### src/rtl/maze_pkg.sv
// Shared types and constants for the maze pixel renderer.
package maze_pkg;

    localparam int unsigned CELL_LOG2 = 4;
    localparam int unsigned MAZE_LOG2 = 4;
    // Width/height of the maze area in pixels.
    localparam int unsigned MAZE_SPAN = 1 << (CELL_LOG2 + MAZE_LOG2);
    // First blanking line; the player position is sampled at column 0 of it.
    localparam int unsigned LATCH_ROW = 480;

    typedef logic [11:0] rgb_t;

    typedef enum logic [1:0] {
        MapFloor = 2'b00,
        MapWall  = 2'b01,
        MapExit  = 2'b10,
        MapCoin  = 2'b11
    } map_code_t;

    localparam rgb_t DEF_BORDER_RGB  = 12'h333;
    localparam rgb_t DEF_FLOOR_RGB   = 12'h000;
    localparam rgb_t DEF_WALL_RGB    = 12'h00F;
    localparam rgb_t DEF_EXIT_RGB    = 12'h0F0;
    localparam rgb_t DEF_COIN_RGB    = 12'hFF0;
    localparam rgb_t TRANSPARENT_RGB = 12'h000;

endpackage

### src/rtl/mario_sprite_rom.sv
// 256x12 player sprite ROM, synchronous read with one cycle of latency.
// Address is {sub_y, sub_x}; 12'h000 marks a transparent pixel.
module mario_sprite_rom
    import maze_pkg::*;
(
    input  logic                     clk,
    input  logic                     rst,
    input  logic [2*CELL_LOG2-1:0]   i_addr,
    output rgb_t                     o_data
);

    localparam rgb_t HAT_RGB      = 12'hF00;
    localparam rgb_t SKIN_RGB     = 12'hFA7;
    localparam rgb_t EYE_RGB      = 12'h111;
    localparam rgb_t OVERALLS_RGB = 12'h22F;

    rgb_t data_d, data_q;

    // Sprite art: columns 3..12, rows 1..14 opaque; hat, face with two eyes, overalls.
    function automatic rgb_t sprite_pixel(input logic [3:0] sy, input logic [3:0] sx);
        rgb_t px;
        if (sx < 4'd3 || sx > 4'd12 || sy == 4'd0 || sy == 4'd15) begin
            px = TRANSPARENT_RGB;
        end else if (sy <= 4'd4) begin
            px = HAT_RGB;
        end else if (sy <= 4'd9) begin
            px = (sy == 4'd6 && (sx == 4'd6 || sx == 4'd9)) ? EYE_RGB : SKIN_RGB;
        end else begin
            px = OVERALLS_RGB;
        end
        return px;
    endfunction

    // ROM lookup for the current address.
    always_comb begin
        data_d = sprite_pixel(i_addr[2*CELL_LOG2-1:CELL_LOG2], i_addr[CELL_LOG2-1:0]);
    end

    // Registered read port.
    always_ff @(posedge clk or posedge rst) begin
        if (rst) begin
            data_q <= '0;
        end else begin
            data_q <= data_d;
        end
    end

    assign o_data = data_q;

endmodule

### src/rtl/maze_pixel_renderer.sv
// Maze pixel renderer: 3-stage pipeline turning the VGA timing stream into RGB.
// S1 decodes position, S2 waits for map RAM / sprite ROM, S3 registers the colour mux.
module maze_pixel_renderer
    import maze_pkg::*;
#(
    parameter int unsigned MAZE_X0    = 192,
    parameter int unsigned MAZE_Y0    = 112,
    parameter rgb_t        BORDER_RGB = DEF_BORDER_RGB,
    parameter rgb_t        FLOOR_RGB  = DEF_FLOOR_RGB,
    parameter rgb_t        WALL_RGB   = DEF_WALL_RGB,
    parameter rgb_t        EXIT_RGB   = DEF_EXIT_RGB,
    parameter rgb_t        COIN_RGB   = DEF_COIN_RGB
) (
    input  logic                     clk,
    input  logic                     rst,
    input  logic                     i_pix_valid,
    input  logic [9:0]               i_col,
    input  logic [9:0]               i_row,
    input  logic                     i_hsync,
    input  logic                     i_vsync,
    input  logic [MAZE_LOG2-1:0]     i_player_x,
    input  logic [MAZE_LOG2-1:0]     i_player_y,
    output logic [2*MAZE_LOG2-1:0]   o_map_addr,
    input  logic [1:0]               i_map_data,
    output logic [11:0]              o_rgb,
    output logic                     o_hsync,
    output logic                     o_vsync
);

    // Stage 1 registers
    logic                  s1_valid_d, s1_valid_q;
    logic                  s1_hs_d, s1_hs_q;
    logic                  s1_vs_d, s1_vs_q;
    logic                  s1_in_maze_d, s1_in_maze_q;
    logic [MAZE_LOG2-1:0]  s1_cell_x_d, s1_cell_x_q;
    logic [MAZE_LOG2-1:0]  s1_cell_y_d, s1_cell_y_q;
    logic [CELL_LOG2-1:0]  s1_sub_x_d, s1_sub_x_q;
    logic [CELL_LOG2-1:0]  s1_sub_y_d, s1_sub_y_q;

    // Player position latched once per frame
    logic [MAZE_LOG2-1:0]  player_x_d, player_x_q;
    logic [MAZE_LOG2-1:0]  player_y_d, player_y_q;

    // Stage 2 sideband registers
    logic                  s2_valid_d, s2_valid_q;
    logic                  s2_in_maze_d, s2_in_maze_q;
    logic                  s2_hs_d, s2_hs_q;
    logic                  s2_vs_d, s2_vs_q;
    logic                  s2_hit_d, s2_hit_q;

    // Stage 3 output registers
    rgb_t                  rgb_d, rgb_q;
    logic                  hsync_d, hsync_q;
    logic                  vsync_d, vsync_q;

    logic [9:0]            dx, dy;
    rgb_t                  sprite_rgb;

    mario_sprite_rom u_sprite_rom (
        .clk    (clk),
        .rst    (rst),
        .i_addr ({s1_sub_y_q, s1_sub_x_q}),
        .o_data (sprite_rgb)
    );

    assign o_map_addr = {s1_cell_y_q, s1_cell_x_q};

    // S1: offset into the maze; unsigned wrap makes left/above-maze pixels fail the range test.
    always_comb begin
        dx           = i_col - 10'(MAZE_X0);
        dy           = i_row - 10'(MAZE_Y0);
        s1_valid_d   = i_pix_valid;
        s1_hs_d      = i_hsync;
        s1_vs_d      = i_vsync;
        s1_in_maze_d = (dx < 10'(MAZE_SPAN)) && (dy < 10'(MAZE_SPAN));
        s1_cell_x_d  = dx[CELL_LOG2 +: MAZE_LOG2];
        s1_cell_y_d  = dy[CELL_LOG2 +: MAZE_LOG2];
        s1_sub_x_d   = dx[CELL_LOG2-1:0];
        s1_sub_y_d   = dy[CELL_LOG2-1:0];
    end

    // Player latch: only sampled at the start of vertical blanking to avoid tearing.
    always_comb begin
        player_x_d = player_x_q;
        player_y_d = player_y_q;
        if (i_row == 10'(LATCH_ROW) && i_col == 10'd0) begin
            player_x_d = i_player_x;
            player_y_d = i_player_y;
        end
    end

    // S2: carry sideband alongside the map RAM / sprite ROM read.
    always_comb begin
        s2_valid_d   = s1_valid_q;
        s2_in_maze_d = s1_in_maze_q;
        s2_hs_d      = s1_hs_q;
        s2_vs_d      = s1_vs_q;
        s2_hit_d     = (s1_cell_x_q == player_x_q) && (s1_cell_y_q == player_y_q);
    end

    // S3: colour priority mux; blanking forces black, syncs pass through.
    always_comb begin
        rgb_d   = '0;
        hsync_d = s2_hs_q;
        vsync_d = s2_vs_q;
        if (!s2_valid_q) begin
            rgb_d = '0;
        end else if (!s2_in_maze_q) begin
            rgb_d = BORDER_RGB;
        end else if (s2_hit_q && sprite_rgb != TRANSPARENT_RGB) begin
            rgb_d = sprite_rgb;
        end else begin
            unique case (map_code_t'(i_map_data))
                MapFloor: rgb_d = FLOOR_RGB;
                MapWall:  rgb_d = WALL_RGB;
                MapExit:  rgb_d = EXIT_RGB;
                MapCoin:  rgb_d = COIN_RGB;
                default:  rgb_d = FLOOR_RGB;
            endcase
        end
    end

    // Pipeline state; sync stages reset high so outputs are inactive during reset.
    always_ff @(posedge clk or posedge rst) begin
        if (rst) begin
            s1_valid_q   <= 1'b0;
            s1_hs_q      <= 1'b1;
            s1_vs_q      <= 1'b1;
            s1_in_maze_q <= 1'b0;
            s1_cell_x_q  <= '0;
            s1_cell_y_q  <= '0;
            s1_sub_x_q   <= '0;
            s1_sub_y_q   <= '0;
            player_x_q   <= '0;
            player_y_q   <= '0;
            s2_valid_q   <= 1'b0;
            s2_in_maze_q <= 1'b0;
            s2_hs_q      <= 1'b1;
            s2_vs_q      <= 1'b1;
            s2_hit_q     <= 1'b0;
            rgb_q        <= '0;
            hsync_q      <= 1'b1;
            vsync_q      <= 1'b1;
        end else begin
            s1_valid_q   <= s1_valid_d;
            s1_hs_q      <= s1_hs_d;
            s1_vs_q      <= s1_vs_d;
            s1_in_maze_q <= s1_in_maze_d;
            s1_cell_x_q  <= s1_cell_x_d;
            s1_cell_y_q  <= s1_cell_y_d;
            s1_sub_x_q   <= s1_sub_x_d;
            s1_sub_y_q   <= s1_sub_y_d;
            player_x_q   <= player_x_d;
            player_y_q   <= player_y_d;
            s2_valid_q   <= s2_valid_d;
            s2_in_maze_q <= s2_in_maze_d;
            s2_hs_q      <= s2_hs_d;
            s2_vs_q      <= s2_vs_d;
            s2_hit_q     <= s2_hit_d;
            rgb_q        <= rgb_d;
            hsync_q      <= hsync_d;
            vsync_q      <= vsync_d;
        end
    end

    assign o_rgb   = rgb_q;
    assign o_hsync = hsync_q;
    assign o_vsync = vsync_q;

endmodule
### config.mk
export PLATFORM = ihp-sg13g2
export DESIGN_NAME = maze_pixel_renderer
export DESIGN_NICKNAME = d
export VERILOG_FILES = /design/src/rtl/maze_pkg.sv /design/src/rtl/mario_sprite_rom.sv /design/src/rtl/maze_pixel_renderer.sv
export SDC_FILE = /design/constraint.sdc
export NUM_CORES = 1
export LEC_CHECK = 0
export BUFFER_PORTS_ARGS = -buffer_cell sg13g2_buf_2
export CAP_MARGIN = 10
export CELL_PAD_IN_SITES_DETAIL_PLACEMENT = 0
export CELL_PAD_IN_SITES_GLOBAL_PLACEMENT = 1
export CORE_MARGIN = 18
export CORE_UTILIZATION = 43
export DETAILED_ROUTE_END_ITERATION = 8
export PLACE_DENSITY = 0.8
export SYNTH_ARGS = -nofsm -noshare
export SYNTH_HDL_FRONTEND = slang
export SYNTH_HIERARCHICAL = 1
export SYNTH_SLANG_ARGS = --single-unit
### constraint.sdc
create_clock -name clk -period 1.4 [get_ports clk]
set_input_delay 0.21 -clock clk [delete_from_list [all_inputs] [get_ports clk]]
set_output_delay 0.21 -clock clk [all_outputs]
set_load 0.005 [all_outputs]
Yosys cells after proc, flatten, opt, wreduce, memory -nomap -nowiden
Cells that the tools add are included.
W data, S select, Z words.
{"block": "word_totals", "n_memories": 0, "inputBits": 35, "out_inout_bits": 22, "latchBits": 0, "reg_bits": 59, "ram_bits": 0, "rom_bits": 0}
{"block": "op_classes", "mul": 0, "order_cmp": 6, "n_div": 0, "eq_ne": 10, "mux": 8, "shifts": 0, "reduce_logical": 13, "addsub": 2, "n_bitwise": 0}
{"operator": "$mux W12", "count": 7}
{"operator": "$pmux W12 S4", "count": 1}
{"operator": "$lt A10 B9 Y1 const B", "count": 2}
{"operator": "$reduce_bool A12 Y1", "count": 1}
{"operator": "$eq A10 B9 Y1 const B", "count": 1}
{"operator": "$logic_not A10 Y1", "count": 1}
{"operator": "$sub A10 B7 Y10 const B", "count": 1}
{"operator": "$sub A10 B8 Y10 const B", "count": 1}
{"operator": "$eq A4 B3 Y1 const B", "count": 2}
{"operator": "$eq A4 B4 Y1", "count": 2}
{"operator": "$eq A4 B4 Y1 const B", "count": 2}
{"operator": "$logic_and A1 B1 Y1", "count": 5}
{"operator": "$eq A2 B2 Y1 const B", "count": 2}
{"operator": "$gt A4 B4 Y1 const B", "count": 1}
{"operator": "$le A4 B3 Y1 const B", "count": 1}
{"operator": "$le A4 B4 Y1 const B", "count": 1}
{"operator": "$logic_not A4 Y1", "count": 1}
{"operator": "$logic_or A1 B1 Y1", "count": 4}
{"operator": "$lt A4 B2 Y1 const B", "count": 1}
{"operator": "$eq A2 B1 Y1 const B", "count": 1}
{"operator": "$logic_not A2 Y1", "count": 1}

Longest topological paths before layout
Gate-level depths: netlist (run 1).
{"block": "logic_depth", "depth_word": 7, "ltp_mapped": 5}

Modules after synthesis
Netlist (run 1), hierarchy kept.
{"module": "maze_pixel_renderer", "cells_per_inst": 132, "n_inst": 1, "area_per_inst_um2": 3242.3}
{"module": "mario_sprite_rom", "cells_per_inst": 44, "n_inst": 1, "area_per_inst_um2": 713.0}

Worst setup path before layout (run 1)
Ideal clock, no wire load.
{"block": "synth_path", "path_type": "in2reg", "startpoint": "input i_col[7]", "endpoint": "register player_x_q[0]", "path_slack_ns": 0.358, "arrival_time_ns": 0.920, "required_ns": 1.278, "setup_ns": 0.122, "stages": 5, "path_cell_list": "or4_1 nor4_2 and4_1 buf_8 mux2_1"}
{"block": "synth_via", "elab_chain_len": 2}
{"element": "start: declaration", "line": "maze_pixel_renderer.sv:17", "text": "input logic [9:0] i_col,"}
{"element": "$logic_not A10 Y1", "line": "maze_pixel_renderer.sv:86", "text": "if (i_row == 10'(LATCH_ROW) && i_col == 10'd0) begin"}
{"element": "$logic_and A1 B1 Y1", "line": "maze_pixel_renderer.sv:86"}
{"element": "end signal: assignment", "line": "maze_pixel_renderer.sv:153", "text": "player_x_q <= player_x_d;"}
{"element": "end: declaration", "line": "maze_pixel_renderer.sv:41", "text": "logic [MAZE_LOG2-1:0] player_x_d, player_x_q;"}
Every way passes these cells.
A chain may end at the register's enable or synchronous reset.

Worst setup path in the final report (run 1)
{"block": "layout_path", "startpoint": "input i_col[7]", "endpoint": "register player_y_q[0]"}
{"block": "layout_via", "elab_chain_len": 2}
{"element": "$logic_not A10 Y1", "line": "maze_pixel_renderer.sv:86"}
{"element": "$logic_and A1 B1 Y1", "line": "maze_pixel_renderer.sv:86"}
{"element": "end signal: assignment", "line": "maze_pixel_renderer.sv:154", "text": "player_y_q <= player_y_d;"}
{"element": "end: declaration", "line": "maze_pixel_renderer.sv:42", "text": "logic [MAZE_LOG2-1:0] player_y_d, player_y_q;"}
Every way passes these cells.

==> results of run 1 <==
per-layer routing:
layer   vias to the layer above  global-route usage  wire [um]
Metal1                      772                   -          -
Metal2                      611               0.115       2860
Metal3                        2              0.0785       2720
Metal4                        0                   0         11
Metal5                        -                   0          0
worst max-delay path: stages:
cell and delay [ns]:
buf_2 0.07, or4_1 0.22, nor4_2 0.09, and4_1 0.35
mux2_1 0.22
placed cells by master (no fill, tap or decap):
master / synthesis / final
buf_2: 0 / 56
dfrbpq_1: 55 / 55
a21oi_1: 18 / 18
inv_1: 13 / 14
nand2_1: 12 / 12
xnor2_1: 11 / 11
mux2_1: 9 / 9
buf_4: 0 / 9
o21ai_1: 8 / 8
nor2_1: 8 / 8
buf_1: 5 / 7
nor4_1: 4 / 4
nand3_1: 4 / 4
nand4_1: 4 / 4
nor4_2: 3 / 3
and2_1: 3 / 3
nor2b_1: 3 / 3
xor2_1: 3 / 3
nor3_1: 2 / 2
or4_1: 2 / 2
nand2b_2: 1 / 1
and4_1: 1 / 1
and3_2: 1 / 1
buf_8: 1 / 1
a22oi_1: 1 / 1
or2_2: 1 / 1
a21o_1: 1 / 1
nand2b_1: 1 / 1
tielo: 1 / 1
synth_stat cells:
cell,instances,area share
or4_1,2,0.0073
nand2_1,12,0.022
and4_1,1,0.0037
and3_2,1,0.0032
nand2b_1,1,0.0023
inv_1,13,0.018
buf_8,1,0.0060
nand3_1,4,0.0092
nor3_1,2,0.0046
nor4_2,3,0.017
nor4_1,4,0.011
a21o_1,1,0.0032
o21ai_1,8,0.018
nor2b_1,3,0.0069
nor2_1,8,0.015
and2_1,3,0.0069
tielo,1,0.0018
dfrbpq_1,55,0.68
xor2_1,3,0.011
nand2b_2,1,0.0037
a21oi_1,18,0.041
buf_1,5,0.0092
mux2_1,9,0.041
xnor2_1,11,0.040
a22oi_1,1,0.0027
nand4_1,4,0.011
or2_2,1,0.0028
sequential cells by signal (all words and copies together), names as in the netlist, 4 cells and up:
name / cells
o_rgb: 12
player_x_q: 4
player_y_q: 4
s1_cell_x_q: 4
s1_cell_y_q: 4
s1_sub_x_q: 4
s1_sub_y_q: 4
u_sprite_rom/o_data: 8
report_power, final:
part	internal (W)	switching, W	total [W]
Sequential	0.00217	0.0000258	0.00219
Clock	0.000239	0.000298	0.000537
Combinational	0.0000791	0.0000770	0.000156
metrics by stage:
step	instance area, um^2	setup WS (ns)	total power, W
floorplan	3960	0.161	0.00229
global placement	4480	0.132	0.00238
detailed placement	4480	0.124	0.00238
CTS	4610	0.367	0.00291
global route	4610	0.291	0.00298
finish	4610	0.363	0.00289
kinds of logic (layout without fill, tap and decap cells):
group | Yosys count | after routing | synth area share
flops | 55 | 55 | 0.681
simple gates | 50 | 50 | 0.126
compound gates | 28 | 28 | 0.0656
buf+inv | 19 | 87 | 0.0330
xor+xnor | 14 | 14 | 0.0514
mux | 9 | 9 | 0.0413
other cells | 1 | 1 | 0.00183
cell type report:
cell class / instances / area (um^2)
Fill cell: 510 / 4410
Sequential cell: 55 / 2690
Multi-Input combinational cell: 101 / 1120
Timing Repair Buffer: 64 / 582
Clock buffer: 9 / 131
Inverter: 13 / 70.8
Tie cell: 1 / 7.26
Clock inverter: 1 / 5.44
worst paths after layout:
check	start	endpoint	slack, ns	cells after the start
max reg2reg	u_sprite_rom/o_data[5]$_DFF_PP0_	o_rgb[10]$_DFF_PP0_	0.48	4
min	i_pix_valid	s1_valid_q$_DFF_PP0_	0.07	1
min in group asynchronous	rst	u_sprite_rom/o_data[10]$_DFF_PP0_	0.34	2
max	i_col[7]	player_y_q[0]$_DFFE_PP0P_	0.36	5
min reg2reg	s1_vs_q$_DFF_PP1_	s2_vs_q$_DFF_PP1_	0.19	0
max in group asynchronous	rst	player_x_q[2]$_DFFE_PP0P_	0.69	4
==> impl_results.md, run 1 <==
* Share of layout cells above drive strength 1 at 0.295
* Worst EP required at 1.51 ns
* Status: finished, final reports clean
* Clock root cell: buf_4
* Slew margin rel. at 0.903
* Postcts setup bufs at 0
* Slew Viols, Final at 0
* GP Congestion at 0.551
* Syn avg cell area at 22.5 um^2
* Wirelength per Cell at 22.9 um
* Worst setup SP type: input pin
* Clock Sinks at 55
* Fin cells at 244
* Hold WS at 0.0697 ns
* Total negative slack at 0 ns
* Die area at 17400 um^2
* Post-CTS sizing at 0
* Initial antenna violation count at 0
* Vias at 1385
* CTS tree: done
* Utilization after layout at 0.511
* Number of synthesis warnings at 4
* Vias/cell at 5.68
* Site Rows at 25
* Detailed Route Iter0 Violations at 95
* Final period demand of the worst path at 1.04 ns
* Clock Pin Slew Worst Setup and Hold Paths at 0.05 ns
* RSZ-0062 raised after global routing: no
* Worst Max-Slew Pin Slew at 0.244 ns
* Worst ir drop on vdd at 5.61 mV
* Part of the Yosys area used for sequential elements at 0.681
* Final Setup Violations at 0
* Post-Syn Area at 3960 um^2
* Die X at 132 um
* Number of nets with antenna violations after routing at 0
* DRC violations left at 0
* Lkg Pwr at 300 nW
* Final period util at 0.741
* CP max FO at 8
* Vias in the first global route at 1506
* Number of H-tree levels at 3
* WL final at 5600 um
* Antenna cells at 0
* Clk buf depth at 2
* Tap cell count at 0
* Initial Utilization at 0.438
* Latest clock arrival within the worst-skew pair at 0.23 ns
* Max Cap Viol at 0
* WP data arrival at 1.15 ns
* Worst Hold Class: input pin to register
* #FFs+latches synth at 55
* First drt pass iteration count at 4
* Total track usage at 0.0472
* Critical path class: input pin to register
* Core region area at 9030 um^2
* IO Count at 57
* Global route overflow at 0
* Placed Cells at 234
* First-pass GRT wire length at 9120 um
* Mapped Cells at 176
* Post-CTS Hold Buffers at 0
* FMAX at 964 MHz
* Clock skew at 0.00324 ns
* Max-fanout violation count at 0
* Area growth, synth to finish at 16.7%
* Count of input and output buffers at 56
* Dpl hpwl at 4480 um
* Syn Nets at 211
* PwrDens at 626 nW/um^2
* Fin nets at 280
* Final Hold Vio Count at 0
* Crit path capture type: register
* Total CTS buffers at 9
* Chip height at 132 um
* Netlist cell types at 27
* Largest net degree at the start of global routing at 9
Power figures use the tool's default switching activity.
==> run 2: changes to the inputs <==
CORE_UTILIZATION = 39   (was 43)
PLACE_DENSITY = 0.77   (was 0.8)
clock period = 0.95 ns   (was 1.4 ns; I/O delays follow)
==> run 2 against run 1 <==
  * Routed wire length rose by 6.8%
  * Clock power rose by 49%
  * Hold slack got worse by 0.027 ns
  * Die area rose by 7.4%
  * Clock skew barely moved
  * Critical path depth fell by 1
  * Count of clock-buffer cells in the layout did not move
  * Combinational power rose by 74%
  * First-iteration DRC count fell by 38%
  * Via count rose by 3.3%
  * Cell count rose by 8.6%
  * Critical path type is now register to register
==> impl_results.md, run 2 (synthesis results as in run 1) <==
* IO Count at 57 (unchanged)
* Wirelength per Cell at 22.5 um (-1.7%)
* Final period demand of the worst path at 0.892 ns
* Detailed Route Iter0 Violations at 59 (-38%)
* Area growth, synth to finish at 24.4%
* Slew Viols, Final at 0 (unchanged)
* Vias/cell at 5.40 (-4.9%)
* Number of H-tree levels at 3 (unchanged)
* Total track usage at 0.0460 (-0.00122)
* Crit path capture type: register
* Lkg Pwr at 336 nW (+12%)
* Fin nets at 301 (+7.5%)
* Count of input and output buffers at 56 (unchanged)
* Commonest non-fill, non-tap cell in the layout: buf_2
* FMAX at 1120 MHz
* Antenna cells at 0 (unchanged)
* Number of nets with antenna violations after routing at 0 (unchanged)
* Tap cell count at 0 (unchanged)
* Dpl hpwl at 4740 um (+5.8%)
* First-pass GRT wire length at 9260 um (+1.6%)
* Worst ir drop on vdd at 6.26 mV (+12%)
* Vias in the first global route at 1572 (+4.4%)
* DRC violations left at 0 (unchanged)
* Final Setup Violations at 0 (unchanged)
* Slew margin rel. at 0.919 (+0.0164)
* Share of layout cells above drive strength 1 at 0.309 (+0.0144)
* Critical path class: register to register
* Die X at 137 um (+3.6%)
* Largest net degree at the start of global routing at 9 (unchanged)
* Fin cells at 265 (+8.6%)
* Clock Sinks at 55 (unchanged)
* Worst setup SP type: register
* Max-fanout violation count at 0 (unchanged)
* Initial Utilization at 0.401 (-0.0370)
* Max Cap Viol at 0 (unchanged)
* CTS tree: done
* Most frequent cells in the layout: buf_2 (59), dfrbpq_1 (54), a21oi_1 (18)
* Worst EP required at 1.06 ns (-0.45 ns)
* WP data arrival at 1.00 ns (-0.15 ns)
* First drt pass iteration count at 4 (unchanged)
* Hold WS at 0.0425 ns (-0.0272 ns)
* Initial antenna violation count at 0 (unchanged)
* Final Hold Vio Count at 0 (unchanged)
* Status: finished, final reports clean
* Postcts setup bufs at 0 (unchanged)
* Core region area at 9860 um^2 (+9.2%)
* Flip-flop count of the largest register after layout at 12 (unchanged)
* PwrDens at 875 nW/um^2 (+40%)
* Clk buf depth at 2 (unchanged)
* Clock root cell: buf_4
* Placed Cells at 245 (+4.7%)
* Die area at 18700 um^2 (+7.4%)
* GP Congestion at 0.543 (-1.5%)
* Chip height at 137 um (+3.6%)
* Total CTS buffers at 9 (unchanged)
* Worst Hold Class: input pin to register
* Global route overflow at 0 (unchanged)
* Latest clock arrival within the worst-skew pair at 0.23 ns (about the same)
* Post-DP Area at 4590 um^2 (+2.5%)
* Utilization after layout at 0.499 (-0.0119)
* WL final at 5970 um (+6.8%)
* R2r setup slk at 0.06 ns (-0.42 ns)
* Vias at 1431 (+3.3%)
* Worst Max-Slew Pin Slew at 0.203 ns (-0.0410 ns)
* Site Rows at 26 (+4.0%)
* Clock Pin Slew Worst Setup and Hold Paths at 0.05 ns (about the same)
* Final period util at 0.939
* Pwr Total at 0.00431 W (+49%)
* Fin area at 4920 um^2 (+6.7%)
* CP max FO at 6 (-2)
* Clock skew at 0.00280 ns (-0.000447 ns)
run 2: cell types whose count changed in the layout (fill, tap and decap cells not counted), moves of 3 or more:
cell,delta
buf_1,+6
buf_2,+3
dlygate4sd3_1,+10
nor4_1,-3
nor4_2,+3
run 2: power by group:
part / switching (W) / internal (W) / total [W]
Sequential: 0.0000419 / 0.00320 / 0.00324
Clock: 0.000446 / 0.000352 / 0.000798
Combinational: 0.000121 / 0.000150 / 0.000271
run 2: per-stage QoR:
step                      setup slack, ns  TNS (ns)
final                              0.0578         0
after global routing             -0.00759   -0.0144
after CTS                          0.0238         0
after detailed placement           -0.126    -0.974
after global placement            -0.0998    -0.786
after floorplan                   0.00132         0
run 2: metal layers:
metal	track usage	wire length, um
Metal4	0	12
Metal3	0.0744	2850
Metal2	0.114	3110
Metal5	0	0
run 2: timing repair:
item	4_1_cts	5_1_grt
setup endpoints to repair	0	12
hold buffers	7	3
endpoints found under the hold margin	7	3
gates resized for setup	0	4
run 2: final cells by class:
cell class,instances,area (um^2)
clock buffers,9,131
clock inverters,1,5.44
fillers,561,4940
inverters,13,72.6
multi-input cells,101,1160
flip-flops and latches,55,2700
tie cells,1,7.26
repair buffers,85,855
run 2: worst paths after layout:
path	to	depth (start not counted)	from
max	o_rgb[4]$_DFF_PP0_	4	u_sprite_rom/o_data[5]$_DFF_PP0_
min	s1_in_maze_q$_DFF_PP0_	2	i_row[9]
max reg2reg	o_rgb[4]$_DFF_PP0_	4	u_sprite_rom/o_data[5]$_DFF_PP0_
min reg2reg	s2_vs_q$_DFF_PP1_	0	s1_vs_q$_DFF_PP1_
max in group asynchronous	o_rgb[1]$_DFF_PP0_	4	rst
min in group asynchronous	s2_in_maze_q$_DFF_PP0_	2	rst
run 2: worst max-delay path, cell delays in order (launching register included):
cell and delay (ns):
dfrbpq_2 0.23, nor4_2 0.15, and3_2 0.18, o21ai_1 0.13
a21oi_1 0.09
==> run 3: changes to the inputs <==
PLACE_DENSITY = unset   (was 0.77)
PLACE_DENSITY_LB_ADDON = 0.1   (was unset)
==> run 3 against run 2 <==
  * Count of clock-buffer cells in the layout is the same
  * Sequential power is essentially flat
  * Non-clock buffer count grew 1
  * Hold slack is essentially flat
  * Largest cell class unchanged
  * Utilization shrank 0.13 points
  * First-iteration DRC count shrank 5.1%
  * Total power shrank 0.11%
  * Final area shrank 0.26%
==> impl_results.md, run 3 (synthesis results as in run 1) <==
* Final Hold Vio Count at 0 (unchanged)
* Commonest non-fill, non-tap cell in the layout: buf_2
* Final period demand of the worst path at 0.892 ns (-0.000399 ns)
* Clk buf depth at 2 (unchanged)
* Dpl hpwl at 5150 um (+8.7%)
* Global route overflow at 0 (unchanged)
* Fin worst setup slack at 0.0582 ns (+0.000399 ns)
* GP Congestion at 0.548 (+0.94%)
* Power share of the sequential group at 0.754 (+0.002)
* CTS tree: done
* Die X at 137 um (unchanged)
* Latest clock arrival within the worst-skew pair at 0.23 ns (about the same)
* Worst Max-Slew Pin Slew at 0.212 ns (+0.00913 ns)
* Slew Viols, Final at 0 (unchanged)
* Worst path depth at 4 (unchanged)
* Clock skew at 0.00762 ns (+0.00483 ns)
* Critical path cell sequence: nor4_2 > and3_2 > o21ai_1 > a21oi_1
* Total CTS buffers at 9 (unchanged)
* Top sig layer: Metal4
* Fin nets at 302 (+0.33%)
* Clock power share at 0.183 (-0.002)
* Switching share of power at 0.140 (-0.000942)
* CP delay by family, top: simple AND/OR/NAND/NOR gates
* Antenna cells at 0 (unchanged)
* Number of nets with antenna violations after routing at 0 (unchanged)
* Vias/cell at 5.50 (+1.9%)
* Crit path capture type: register
* Area growth, synth to finish at 24.1%
* Final period util at 0.939 (about the same)
* Chip height at 137 um (unchanged)
* Initial antenna violation count at 0 (unchanged)
* WP buf/inv at 0 (unchanged)
* Worst setup SP type: register
* Wirelength per Cell at 23.8 um (+5.7%)
* First-pass GRT wire length at 9620 um (+3.9%)
* IO Count at 57 (unchanged)
* Clock root cell: buf_4
* WL final at 6340 um (+6.1%)
* Tap cell count at 0 (unchanged)
* Post-Place Setup Slack at -0.161 ns (-0.0349 ns)
* CP max FO at 4 (-2)
* Worst ir drop on vdd at 8.43 mV (+35%)
* PwrDens at 876 nW/um^2 (+0.15%)
* Lkg Pwr at 333 nW (-0.99%)
* First drt pass iteration count at 4 (unchanged)
* Worst path max stage delay at 0.21 ns (-0.02 ns)
* P_int at 0.00370 W (about the same)
* Slew margin rel. at 0.915 (-0.00364)
* Clock Sinks at 55 (unchanged)
* Core region area at 9860 um^2 (unchanged)
* Share of layout cells above drive strength 1 at 0.308 (-0.00116)
* Metal3 wire length at 2590 um (-9.0%)
* Detailed Route Iter0 Violations at 56 (-5.1%)
* Vias at 1463 (+2.2%)
* R2r setup slk at 0.06 ns (about the same)
* Worst Hold Path Cells at 2 (unchanged)
* Clock Pin Slew Worst Setup and Hold Paths at 0.05 ns (about the same)
* Die area at 18700 um^2 (unchanged)
* Site Rows at 26 (unchanged)
* RSZ-0062 raised after global routing: yes
* Count of input and output buffers at 56 (unchanged)
* Max Cap Viol at 0 (unchanged)
* P_sw at 0.000604 W (-0.77%)
* Largest net degree at the start of global routing at 9 (unchanged)
* Total track usage at 0.0483 (+0.00227)
* Routed wl Metal4 at 263 um (+2100%)
* Max-fanout violation count at 0 (unchanged)
* Vias in the first global route at 1549 (-1.5%)
* Gate power share at 0.063 (about the same)
* Final Setup Violations at 0 (unchanged)
* DRC violations left at 0 (unchanged)
* Flip-flop count of the largest register after layout at 12 (unchanged)
* Placed Cells at 245 (unchanged)
* FMAX at 1120 MHz (about the same)
* Critical path class: register to register
* Worst Hold Class: input pin to register
* WP data arrival at 1.00 ns (about the same)
* Fin cells at 266 (+0.38%)
* Status: finished, final reports clean
* Number of H-tree levels at 3 (unchanged)
* Wl on Metal2 at 3480 um (+12%)
* Slowest stage cell, crit path: dfrbpq_2
* Reg2reg path depth at 4 (unchanged)
* Initial Utilization at 0.401 (unchanged)
* Worst EP required at 1.05 ns (about the same)
* Most frequent cells in the layout: buf_2 (59), dfrbpq_1 (52), a21oi_1 (18)
==> run 3: timing repair <==
action | in CTS | in global routing
hold buffers | 4 | 6
setup buffers | 0 | 1
endpoints found under the setup margin | 0 | 15
hold endpoints to repair | 4 | 6
resized for setup | 0 | 6
==> run 3: final timing paths <==
check | endpoint | start
worst max-delay path | o_rgb[11]$_DFF_PP0_ | u_sprite_rom/o_data[5]$_DFF_PP0_
min in group asynchronous | s2_hit_q$_DFF_PP0_ | rst
worst max register to register | o_rgb[11]$_DFF_PP0_ | u_sprite_rom/o_data[5]$_DFF_PP0_
worst min register to register | s2_in_maze_q$_DFF_PP0_ | s1_in_maze_q$_DFF_PP0_
worst min-delay path | s1_in_maze_q$_DFF_PP0_ | i_col[9]
max in group asynchronous | player_x_q[0]$_DFFE_PP0P_ | rst
==> run 3: cell type report <==
class	count	area (um^2)
Inverter	13	72.6
Clock inverter	1	5.44
Multi-Input combinational cell	101	1160
Timing Repair Buffer	86	838
Tie cell	1	7.26
Clock buffer	9	131
Sequential cell	55	2700
Fill cell	584	4950
==> run 3: power groups by stage <==
| stage | Combinational, W | Clock [W] | Sequential (W) |
|---|---|---|---|
| 5_1_grt | 0.000304 | 0.000900 | 0.00324 |
| 2_1_floorplan | 0.000113 | 0 | 0.00326 |
| 6_report | 0.000272 | 0.000788 | 0.00324 |
| 4_1_cts | 0.000257 | 0.000827 | 0.00323 |
| 3_3_place_gp | 0.000242 | 0 | 0.00327 |
| 3_5_place_dp | 0.000247 | 0 | 0.00327 |
==> run 3: stage by stage <==
stage           util  setup TNS [ns]  power [W]  area (um^2)  hold slack (ns)
2_1_floorplan      -               0    0.00338         3960            0.175
3_3_place_gp   0.463          -0.804    0.00351         4560            0.186
3_5_place_dp   0.463           -1.22    0.00352         4560            0.184
4_1_cts        0.483               0    0.00432         4760         0.000329
5_1_grt        0.498         -0.0156    0.00445         4910           0.0235
6_report       0.498               0    0.00430         4910           0.0429
==> run 3: metal layers <==
metal / vias to the layer above / global-route usage
Metal2: 610 / 0.126
Metal4: 0 / 0.00382
Metal3: 36 / 0.0705
Metal1: 817 / -
Metal5: - / 0
